### src/rtl/mips_pkg.sv
// Shared definitions for the fetch/decode front end: NOP encoding, default
// widths and the queued fetch entry layout.
package mips_pkg;

  localparam int unsigned INSTR_W_DEF = 32;
  localparam int unsigned PC_W_DEF    = 32;
  localparam int unsigned FQ_DEPTH_DEF = 4;

  localparam logic [INSTR_W_DEF-1:0] NOP_INSTR = 32'h0000_0000;

  typedef struct packed {
    logic [INSTR_W_DEF-1:0] instr;
    logic [PC_W_DEF-1:0]    pc4;
  } fq_entry_t;

endpackage

### src/rtl/fetch_queue_mem.sv
// DEPTH x DW register array: one synchronous write port, one asynchronous
// read port, no reset (contents are don't-care until written).
module fetch_queue_mem #(
  parameter int unsigned DW    = 64,
  parameter int unsigned DEPTH = 4,
  parameter int unsigned PW    = $clog2(DEPTH)
) (
  input  logic          clk,
  input  logic          we,
  input  logic [PW-1:0] waddr,
  input  logic [DW-1:0] wdata,
  input  logic [PW-1:0] raddr,
  output logic [DW-1:0] rdata
);

  logic [DW-1:0] mem_q [DEPTH];

  always_ff @(posedge clk) begin
    if (we) begin
      mem_q[waddr] <= wdata;
    end
  end

  assign rdata = mem_q[raddr];

endmodule

### src/rtl/fetch_queue.sv
// Instruction fetch queue between instruction memory and decode; presents a
// NOP bubble to decode while empty and flushes in one cycle on a redirect.
module fetch_queue
  import mips_pkg::*;
#(
  parameter int unsigned WIDTH = INSTR_W_DEF,
  parameter int unsigned AW    = PC_W_DEF,
  parameter int unsigned DEPTH = FQ_DEPTH_DEF
) (
  input  logic                     clk,
  input  logic                     reset,
  input  logic                     push_valid,
  output logic                     push_ready,
  input  logic [WIDTH-1:0]         push_instr,
  input  logic [AW-1:0]            push_pc4,
  input  logic                     pop_ready,
  output logic                     pop_valid,
  output logic [WIDTH-1:0]         pop_instr,
  output logic [AW-1:0]            pop_pc4,
  input  logic                     flush,
  output logic [$clog2(DEPTH):0]   count,
  output logic                     full,
  output logic                     empty
);

  localparam int unsigned PW = $clog2(DEPTH);
  localparam int unsigned CW = PW + 1;
  localparam int unsigned DW = WIDTH + AW;

  logic [PW-1:0] wp_q, wp_d;
  logic [PW-1:0] rp_q, rp_d;
  logic [CW-1:0] count_q, count_d;
  logic          push_fire, pop_fire, mem_we;
  logic [DW-1:0] rd_data;

  assign full       = (count_q == CW'(DEPTH));
  assign empty      = (count_q == '0);
  assign push_ready = !full;
  assign pop_valid  = !empty;
  assign count      = count_q;

  assign push_fire = push_valid && push_ready;
  assign pop_fire  = pop_ready && pop_valid;
  // A push coinciding with flush or reset is discarded, so skip the write too.
  assign mem_we    = push_fire && !flush && !reset;

  always_comb begin
    wp_d    = wp_q;
    rp_d    = rp_q;
    count_d = count_q;
    if (flush) begin
      wp_d    = '0;
      rp_d    = '0;
      count_d = '0;
    end else begin
      if (push_fire) wp_d = wp_q + PW'(1);
      if (pop_fire)  rp_d = rp_q + PW'(1);
      if (push_fire && !pop_fire)      count_d = count_q + CW'(1);
      else if (pop_fire && !push_fire) count_d = count_q - CW'(1);
    end
  end

  always_ff @(posedge clk) begin
    if (reset) begin
      wp_q    <= '0;
      rp_q    <= '0;
      count_q <= '0;
    end else begin
      wp_q    <= wp_d;
      rp_q    <= rp_d;
      count_q <= count_d;
    end
  end

  fetch_queue_mem #(
    .DW    (DW),
    .DEPTH (DEPTH),
    .PW    (PW)
  ) u_mem (
    .clk   (clk),
    .we    (mem_we),
    .waddr (wp_q),
    .wdata ({push_instr, push_pc4}),
    .raddr (rp_q),
    .rdata (rd_data)
  );

  assign pop_instr = empty ? WIDTH'(NOP_INSTR) : rd_data[DW-1:AW];
  assign pop_pc4   = empty ? '0 : rd_data[AW-1:0];

endmodule

### config.mk
export PLATFORM = ihp-sg13g2
export DESIGN_NAME = fetch_queue
export DESIGN_NICKNAME = d
export VERILOG_FILES = /design/src/rtl/mips_pkg.sv /design/src/rtl/fetch_queue_mem.sv /design/src/rtl/fetch_queue.sv
export SDC_FILE = /design/constraint.sdc
export NUM_CORES = 1
export LEC_CHECK = 0
export BUFFER_PORTS_ARGS = -buffer_cell sg13g2_buf_4
export CAP_MARGIN = 40
export CORE_MARGIN = 24
export CORE_UTILIZATION = 45
export CTS_CLUSTER_DIAMETER = 150
export DETAILED_ROUTE_END_ITERATION = 10
export PLACE_DENSITY = 0.7
export SLEW_MARGIN = 10
export SYNTH_ARGS = -nofsm -noshare
export SYNTH_HDL_FRONTEND = slang
export SYNTH_HIERARCHICAL = 1
export SYNTH_SLANG_ARGS = --single-unit
### constraint.sdc
create_clock -name clk -period 2 [get_ports clk]
set_clock_uncertainty 0.05 [all_clocks]
set_input_delay 0.3 -clock clk [delete_from_list [all_inputs] [get_ports clk]]
set_output_delay 0.3 -clock clk [all_outputs]
set_load 0.03 [all_outputs]
* Yosys cells after proc, flatten, opt, wreduce, memory -nomap -nowiden
Memory sizes are Yosys's and may differ from the RTL's. A register that Yosys moved wholly into a read port is not among the register bits. Index checks and enable logic that the tools add are counted.
Cells by class: $add $sub $neg 4, equal/unequal tests 1, reduce and logical (&&, ||, !) cells 15, multiplexer cells 8
Operators with widths (number):
- two-way mux 32 bit | 2
- logical AND 1 bit | 6
- zero test 1 bit | 6
- two-way mux 3 bit | 2
- adder 2 x 1 -> 2 bit, second input constant | 2
- two-way mux 2 bit | 2
- adder 3 x 1 -> 3 bit, second input constant | 1
- == test 3 bit, second input constant | 1
- zero test 3 bit | 1
- subtractor 3 x 1 -> 3 bit, second input constant | 1
- two-way mux 1 bit | 2
- nonzero test 2 bit | 1
- OR reduction 2 bit | 1
Storage, ports and cells: output and inout port bits 71, flip-flop bits (word level) 7, memory bits (writable) 256, logic and storage cells 32, memories kept 1
Memory list:
- u_mem.mem_q | words 4, width 64, read ports 1, clocked after Yosys merged registers in 1, wr ports 1, RTL line fetch_queue_mem.sv:16 | logic [DW-1:0] mem_q [DEPTH];

* Logic depth before layout (Yosys ltp)
Gate-level depths: netlist (run 1).
depth after elaboration 7, gate-level depth with buffers 9

* Hierarchy
The synthesis (run 1) kept the hierarchy.
Modules (own cells, without submodules):
- fetch_queue_mem | area an instance 20989.0 um^2, cells an instance 625, instances 1, seq. area each 12541.1 um^2
- fetch_queue | area an instance 1585.8 um^2, cells an instance 131, instances 1, seq. area each 342.9 um^2

* Worst setup path before layout (run 1)
OpenSTA, ideal clock, no wires.
path kind register -> register, from reg count_q[0], in the netlist count[0], to mem u_mem.mem_q[0][0], path buffers 3, cell stages (with the launch flop) 10, data required time 1828 ps, library setup time 122 ps, path slack 581 ps, arrival 1247 ps, cells stage by stage dfrbpq_1 -> buf_4 -> nor2_1 -> a21oi_1 -> and2_1 -> inv_4 -> nor3_2 -> buf_8 -> buf_16 -> mux2_1
On the way: longest elaborated chain between the ends 7
Ends and longest elaborated chain:
- start: declaration | RTL line fetch_queue.sv:32 | logic [CW-1:0] count_q, count_d;
- start signal: assignment | RTL line fetch_queue.sv:71 | count_q <= count_d;
- == test 3 bit | RTL line fetch_queue.sv:36 | assign full = (count_q == CW'(DEPTH));
- zero test 1 bit | RTL line fetch_queue.sv:38 | assign push_ready = !full;
- logical AND 1 bit | RTL line fetch_queue.sv:42 | assign push_fire = push_valid && push_ready;
- logical AND 1 bit (2 in a row) | RTL line fetch_queue.sv:45 | assign mem_we = push_fire && !flush && !reset;
- via mem_we | RTL line fetch_queue.sv:33 | logic push_fire, pop_fire, mem_we;
- two-way mux 1 bit | RTL line fetch_queue_mem.sv:19 | if (we) begin
- two-way mux 1 bit (implied by the code) | RTL line fetch_queue_mem.sv:20 | mem_q[waddr] <= wdata;
- end: declaration | RTL line fetch_queue_mem.sv:16
The timed path passes the listed nets, and every way through them passes these cells.

==> results.tsv, run 1 <==
metric	value	unit
hold_path.class	input pin to flop	
initial_core_util	46.0	%
max_stage_delay	0.32	ns
combPwrFrac	7.7	%
switching_share	15.4	%
crit_fanout	8	
overflow	0	
syn_avg_cell_area	29.9	um^2
ioPinCount	140	
fanout_violations	0	
max_freq	0.536	GHz
end_kind	primary output	
setup_violations	0	
clock-sinks	263	
r2r-start	count[0]	
setup_tns	0	ns
place_inst	1193	
first_iter_violations	230	
crit_type	flop to primary output	
hpwl	28900	um
path_cells	buf_2 -> buf_2 -> mux4_1 -> and2_1 -> buf_4	
synth_cell_types	29	
stdcell_area	27800	um^2
dieArea	74000	um^2
post-route-min-period	1.87	ns
synth_area	22600	um^2
min_period_over_period	93.3	%
startpoint_type	flop	
synth_common_cells	dfrbpq_1, mux2_1, and2_1	
vias_per_cell	5.52	
hold_end	u_mem/mem_q[3][50]	
cts_buffers	42	
crit_arrival	1.52	ns
drc	0	
required	1.65	ns
antenna_found_initial	0	
cts.path.max_buffers	3	
die-height	272	um
seq_power_share	58.2	%
path_depth	5	
syn_to_final_growth	23.2	%
netlist.area_leader.share	57.1	%
post-cts-setup-buffer-count	0	
p_int	11.9	mW
clock_latency	0.30	ns
place_ws	0.306	ns
power_frac_clock	34.1	%
gr-usage-all-layers	6.69	%
wirelength	37600	um
ys_warn_count	4	
seq_area_frac_synth	57.1	%
htree_levels	3	
die_w	272	um
hold_viol	0	
synth.most_common_cell	dfrbpq_1	
synth_seq_cells	263	
ant_nets	0	
cpMostUsedCell	buf_2	
grt_max_degree	9	
ff_latch_area	12900	um^2
num_vias	6863	
synth_ff_type	dfrbpq_1	
p_leak	1540	nW
p_per_area	506	nW/um^2
rows	58	
clkSlewWorstSetupHoldPaths	0.03	ns
slowest_stage	dfrbpq_1	
slew_viol_final	0	
syn_inst	756	
hold_path.startpoint	push_instr[18]	
report.power.total	14.1	mW
diodes	0	
tapCellCount	0	
rrSetupSlack	0.39	ns
drv_cap	0	
worst_slack	0.134	ns
fillers	2423	
routedWlPerCell	30.2	um
r2r-end	u_mem/mem_q[3][39]	
first_global_vias	7810	
final_util	56.7	%
path_buf_inv	3	
final_cells	1243	
nets	1306	
yosys-top-cells-area	dfrbpq_1, mux2_1, mux4_1	
drtPass1Iterations	4	
synth_top_cell_by_area	dfrbpq_1	
p_sw	2.17	mW
cts.root.buffer_cell	buf_8	
critical-path-top-delay-family	buffers and inverters	
tightestPinTransition	0.359	ns
io_buffer_count	139	
r2r_cells	7	
holdPathStages	2	
place_congestion	0.501	
status	finished, final reports clean	
drive_gt1_share	18.0	%
multiInputGateArea	8170	um^2
cts_tree	built	
core_area	49000	um^2
rsz0062_at_grt	false	
hold_ws	0.144	ns
ir_drop	6.35	mV
dpl_cell_area	25800	um^2
relSlewSlack	85.7	%
grt_first_pass_wirelength	57200	um
[power groups by stage]
stage               Sequential [mW]  Combinational [mW]  Clock (mW)
global route                   8.25                1.18        5.04
CTS                            8.20                1.09        4.86
detailed placement             8.26                1.08           0
global placement               8.25                1.07           0
floorplan                      8.17               0.818           0
finish                         8.19                1.08        4.79
[per-layer routing]
| metal | routed length, um | vias to the layer above | track usage [%] |
|---|---|---|---|
| Metal5 | 0 | - | 0 |
| Metal3 | 17900 | 26 | 11.6 |
| Metal4 | 82 | 0 | 0 |
| Metal1 | - | 3764 | - |
| Metal2 | 19500 | 3073 | 15.6 |
[logic make-up after synthesis]
family,after synthesis,synth area share (%)
buffers and inverters,59,6.65
other,2,0.0643
AND/OR/NAND/NOR,96,4.02
AO/OA/AOI/OAI,13,0.538
multiplexers,323,31.7
flip-flops,263,57.1
[sequential cells by signal, indices dropped and copies added, names as in the netlist]
name and cells:
wp_q 2, count 3, rp_q 2, u_mem/mem_q 256
[placed cells by master, fill, tap and decap left out, types with 2 or more instances in the layout]
cell / instances
buf_16: 40
buf_4: 140
or2_1: 2
nor2_1: 4
mux2_2: 4
inv_4: 2
o21ai_1: 6
inv_1: 4
nor3_2: 3
nand2b_1: 2
buf_2: 22
nand3_1: 2
dfrbpq_1: 263
and2_1: 67
buf_8: 12
nand3b_1: 4
buf_1: 64
a21oi_1: 6
nand2_1: 5
or3_1: 2
nor4_1: 2
tiehi: 263
mux4_1: 64
mux2_1: 255
[cell type report]
class                           count  area share, %
Multi-Input combinational cell    432           29.4
Timing Repair Buffer              229           9.95
Sequential cell                   263           46.3
Clock inverter                      1         0.0196
Tie cell                          263           6.86
Inverter                            6          0.163
Clock buffer                       49           7.29
[worst max-delay path by stage]
stage,start,end,slack [ns]
5_1_grt,rp_q[0],pop_pc4[27],0.001
2_1_floorplan,count[0],u_mem/mem_q[0][0],0.58
3_5_place_dp,push_valid,u_mem/mem_q[1][31],0.31
4_1_cts,rp_q[0],pop_pc4[26],0.05
6_report,rp_q[0],pop_pc4[27],0.13
3_3_place_gp,push_valid,u_mem/mem_q[1][29],0.31
[worst register-to-register path, stage delays in order (launching register included)]
cell and delay, ns:
dfrbpq_1 0.21, nor2_1 0.14, a21oi_1 0.13, and2_1 0.15
nand3_1 0.06, buf_1 0.22, buf_1 0.31, mux2_1 0.22
[repair_timing]
item / 4_1_cts / 5_1_grt
gates resized for setup: 0 / 1
hold buffers: 0 / 0
endpoints found under the setup margin: 0 / 4
No activity file was read; power rests on OpenSTA's default activity.
==> inputs of run 2 (changes only) <==
--- a/config.mk
+++ b/config.mk
@@ -12,6 +12,7 @@
 export CTS_CLUSTER_DIAMETER = 150
 export DETAILED_ROUTE_END_ITERATION = 10
 export PLACE_DENSITY = 0.7
+export RECOVER_POWER = 100
 export SLEW_MARGIN = 10
 export SYNTH_ARGS = -nofsm -noshare
 export SYNTH_HDL_FRONTEND = slang
==> results.tsv, run 2 (synthesis gave the netlist of run 1 again) <==
metric	value	unit	change
status	finished, final reports clean		
slew_viol_final	0		unchanged
first_iter_violations	223		-3.0%
die-height	272	um	unchanged
tapCellCount	0		unchanged
initial_core_util	46.0	%	unchanged
tightestPinTransition	0.357	ns	-0.00213 ns
cp-startpoint	rp_q[0]		
r2r-end	u_mem/mem_q[0][60]		
core_area	49000	um^2	unchanged
cts_buffers	42		unchanged
p_per_area	514	nW/um^2	+1.6%
path_cells	buf_8 -> buf_1 -> mux4_1 -> and2_1 -> buf_1		
drv_cap	0		unchanged
hold_path.class	input pin to flop		
cts.path.max_buffers	3		unchanged
nets	1306		unchanged
max_freq	0.534	GHz	-0.34%
dieArea	74000	um^2	unchanged
metal2_length	19500	um	-0.31%
num_vias	6859		-0.058%
r2r-start	count[0]		
dr_wl_metal4	86	um	+4.9%
report.power.total	14.0	mW	-0.24%
syn_to_final_growth	21.0	%	
path_buf_inv	3		unchanged
ir_drop	6.34	mV	about the same
grt_max_degree	9		unchanged
required	1.65	ns	about the same
crit_type	flop to primary output		
gr-usage-all-layers	6.69	%	unchanged
hpwl	28900	um	unchanged
relSlewSlack	85.8	%	about the same
place_ws	0.306	ns	unchanged
crit_arrival	1.52	ns	about the same
ioPinCount	140		unchanged
worst_slack	0.128	ns	-0.00630 ns
place_inst	1193		unchanged
antenna_found_initial	0		unchanged
clock-sinks	263		unchanged
min_period_over_period	93.6	%	+0.32 points
cpMostUsedCell	buf_1		
clkSlewWorstSetupHoldPaths	0.03	ns	about the same
top_register	u_mem/mem_q		
grt_first_pass_wirelength	57200	um	unchanged
htree_levels	3		unchanged
setup_violations	0		unchanged
fanout_violations	0		unchanged
die_w	272	um	unchanged
ant_nets	0		unchanged
hold_path.startpoint	push_instr[18]		
metal3_length	18000	um	+0.34%
rsz0062_at_grt	false		
startpoint_type	flop		
slowest_stage	dfrbpq_1		
routedWlPerCell	30.2	um	about the same
critical-path-top-delay-family	buffers and inverters		
drc	0		unchanged
final_cell_mix	dfrbpq_1, tiehi, mux2_1		
holdPathStages	2		unchanged
post-route-min-period	1.87	ns	+0.00630 ns
cts_tree	built		
largest_register_ffs	256		unchanged
drive_gt1_share	13.1	%	-4.9 points
hold_viol	0		unchanged
vias_per_cell	5.52		about the same
io_buffer_count	139		unchanged
rrSetupSlack	0.24	ns	-0.15 ns
max_stage_delay	0.32	ns	about the same
overflow	0		unchanged
drtPass1Iterations	4		unchanged
cts.root.buffer_cell	buf_8		
crit_fanout	8		unchanged
fillers	2490		+2.8%
place_congestion	0.501		unchanged
r2r_cells	8		+1
final_util	55.7	%	-1.0 points
diodes	0		unchanged
post-cts-setup-buffer-count	0		unchanged
clock_latency	0.30	ns	about the same
hold_end	u_mem/mem_q[3][50]		
rows	58		unchanged
setup_tns	0	ns	unchanged
end_kind	primary output		
first_global_vias	7810		unchanged
final_cells	1243		unchanged
p_leak	1550	nW	+0.59%
wirelength	37600	um	about the same
-- run 2: cell types whose count changed in the layout (fill, tap and decap cells not counted) --
| cell | delta |
|---|---|
| buf_1 | +59 |
| buf_4 | -66 |
| buf_8 | -1 |
| nor3_1 | +2 |
| nor3_2 | -2 |
| buf_2 | +8 |
-- run 2: routing by layer --
layer / track usage, % / part of all wire [%]
Metal5: 0 / 0
Metal4: 0 / 0.23
Metal3: 11.6 / 48
Metal2: 15.6 / 52
-- run 2: final cells by class --
cell class	instances	area, um^2	share of cell area [%]
clock buffers	49	2030	7.42
multi-input cells	432	8160	29.9
clock inverters	1	5.44	0.0199
tie cells	263	1910	6.99
inverters	6	45.4	0.166
repair buffers	229	2290	8.37
flip-flops and latches	263	12900	47.2
-- run 2: timing repair --
action                                  CTS  global route
resized for setup                         0             1
endpoints found under the setup margin    0             4
hold buffers                              0             0
-- run 2: worst max path at each step --
| stage | depth (start not counted) | endpoint |
|---|---|---|
| floorplan | 9 | u_mem/mem_q[0][0] |
| global placement | 9 | u_mem/mem_q[1][29] |
| detailed placement | 9 | u_mem/mem_q[1][31] |
| CTS | 5 | pop_pc4[26] |
| global route | 5 | pop_pc4[27] |
| finish | 5 | pop_pc4[12] |
-- run 2: where the power goes --
group          internal, mW  switching [mW]  total [mW]
registers              7.98           0.218        8.19
clock network          3.22            1.57        4.80
logic                 0.660           0.384        1.04
total                  11.9            2.17        14.0
-- run 2: metrics by stage --
| step | cell area [um^2] | hold WS, ns |
|---|---|---|
| 2_1_floorplan | 24500 | 0.241 |
| 3_3_place_gp | 25800 | 0.258 |
| 3_5_place_dp | 25800 | 0.259 |
| 4_1_cts | 27800 | 0.113 |
| 5_1_grt | 27300 | 0.109 |
| 6_report | 27300 | 0.143 |
==> inputs of run 3 (changes only) <==
--- a/config.mk
+++ b/config.mk
@@ -7,6 +7,7 @@
 export LEC_CHECK = 0
 export BUFFER_PORTS_ARGS = -buffer_cell sg13g2_buf_4
 export CAP_MARGIN = 40
+export CORE_ASPECT_RATIO = 0.9
 export CORE_MARGIN = 24
 export CORE_UTILIZATION = 45
 export CTS_CLUSTER_DIAMETER = 150
==> results.tsv, run 3 (synthesis gave the netlist of run 1 again) <==
metric	value	unit	change
place_congestion	0.514		+2.7%
min_period_over_period	91.6	%	-2.0 points
dr_wl_metal4	21	um	-76%
diodes	0		unchanged
crit_arrival	1.48	ns	-0.04 ns
cts.path.max_buffers	3		unchanged
max_freq	0.546	GHz	+2.1%
crit_fanout	8		unchanged
hold_viol	0		unchanged
core_area	49000	um^2	about the same
cpMostUsedCell	buf_1		
p_int	11.9	mW	about the same
startpoint_type	flop		
p_leak	1560	nW	+0.53%
wirelength	37800	um	+0.61%
path_buf_inv	3		unchanged
metal3_length	17500	um	-3.0%
clock-sinks	263		unchanged
dieArea	74000	um^2	about the same
routedWlPerCell	30.4	um	+0.61%
syn_to_final_growth	21.2	%	
cts_hold_buf	0		unchanged
io_buffer_count	139		unchanged
hold_path.class	input pin to flop		
end_kind	primary output		
cts.repair.resized	0		unchanged
overflow	0		unchanged
ant_nets	0		unchanged
grt_max_degree	9		unchanged
critical-path-top-delay-family	buffers and inverters		
cts_tree	built		
post-cts-setup-buffer-count	0		unchanged
drc	0		unchanged
gr-usage-all-layers	6.69	%	about the same
nets	1306		unchanged
drtPass1Iterations	4		unchanged
drv_cap	0		unchanged
slew_viol_final	0		unchanged
tapCellCount	0		unchanged
dpl_cell_area	25800	um^2	+0.20%
crit_type	flop to primary output		
worst_slack	0.167	ns	+0.0392 ns
status	finished, final reports clean		
rsz0062_at_grt	false		
tightestPinTransition	0.284	ns	-0.0734 ns
slowest_stage	mux4_1		
stdcell_area	27400	um^2	+0.20%
seq_power_share	58.3	%	about the same
switching_share	15.5	%	+0.037 points
report.power.total	14.0	mW	about the same
grt_first_pass_wirelength	57700	um	+0.94%
first_iter_violations	234		+4.9%
initial_core_util	46.1	%	about the same
first_global_vias	7840		+0.38%
required	1.65	ns	about the same
vias_per_cell	5.47		-0.79%
top_register	u_mem/mem_q		
final_util	55.9	%	+0.16 points
ir_drop	5.19	mV	-18%
ioPinCount	140		unchanged
hpwl	29100	um	+0.50%
cts_buffers	42		unchanged
p_per_area	513	nW/um^2	-0.12%
antenna_found_initial	0		unchanged
power_frac_clock	34.1	%	about the same
combPwrFrac	7.5	%	about the same
hold_ws	0.149	ns	+0.00611 ns
path_cells	buf_2 -> buf_1 -> mux4_1 -> and2_1 -> buf_1		
clock_latency	0.30	ns	about the same
rows	55		-5.2%
p_sw	2.18	mW	+0.31%
clkSlewWorstSetupHoldPaths	0.03	ns	about the same
metal2_length	20300	um	+4.3%
setup_violations	0		unchanged
num_vias	6805		-0.79%
relSlewSlack	88.7	%	+2.9 points
max_stage_delay	0.31	ns	about the same
largest_register_ffs	256		unchanged
place_inst	1193		unchanged
final_cells	1243		unchanged
post-route-min-period	1.83	ns	-0.0392 ns
cts.root.buffer_cell	buf_8		
die-height	260	um	-4.2%
fanout_violations	0		unchanged
place_ws	0.330	ns	+0.0239 ns
htree_levels	3		unchanged
die_w	284	um	+4.5%
drive_gt1_share	13.0	%	-0.16 points
final_cell_mix	dfrbpq_1, tiehi, mux2_1		
setup_tns	0	ns	unchanged
-- run 3: layout make-up --
| type | count | area [um^2] |
|---|---|---|
| fill | 2442 | 21600 |
| sequential | 263 | 12900 |
| multi-input combinational | 432 | 8160 |
| timing repair buffer | 229 | 2340 |
| clock buffer | 49 | 2030 |
| tie | 263 | 1910 |
| inverter | 6 | 45.4 |
| clock inverter | 1 | 5.44 |
-- run 3: worst paths after layout --
path	slack, ns	depth (start not counted)	end	from
setup reg to reg	0.25	8	u_mem/mem_q[3][35]	count[0]
setup / recovery	0.17	5	pop_instr[6]	rp_q[0]
hold reg to reg	0.26	1	u_mem/mem_q[1][38]	u_mem/mem_q[1][38]
hold / removal	0.15	2	u_mem/mem_q[1][58]	push_instr[26]
-- run 3: layer usage --
layer	track usage (%)	up-vias	share of wire (%)
Metal1	-	3755	-
Metal2	15.8	3044	54
Metal3	11.4	6	46
Metal4	0	0	0.056
Metal5	0	-	0
-- run 3: power by group through the flow --
stage               Combinational, mW  Sequential (mW)  Clock [mW]
floorplan                       0.818             8.17           0
global placement                 1.08             8.25           0
detailed placement               1.09             8.26           0
CTS                              1.10             8.20        4.85
global route                     1.16             8.25        5.05
finish                           1.06             8.20        4.79
-- run 3: worst reg2reg max path: cells and delay by family (launching register included) --
family,cells,stage delay [ns]
AND/OR/NAND/NOR,3,0.36
buffers and inverters,3,0.68
multiplexers,1,0.21
flip-flops,1,0.20
AO/OA/AOI/OAI,1,0.12
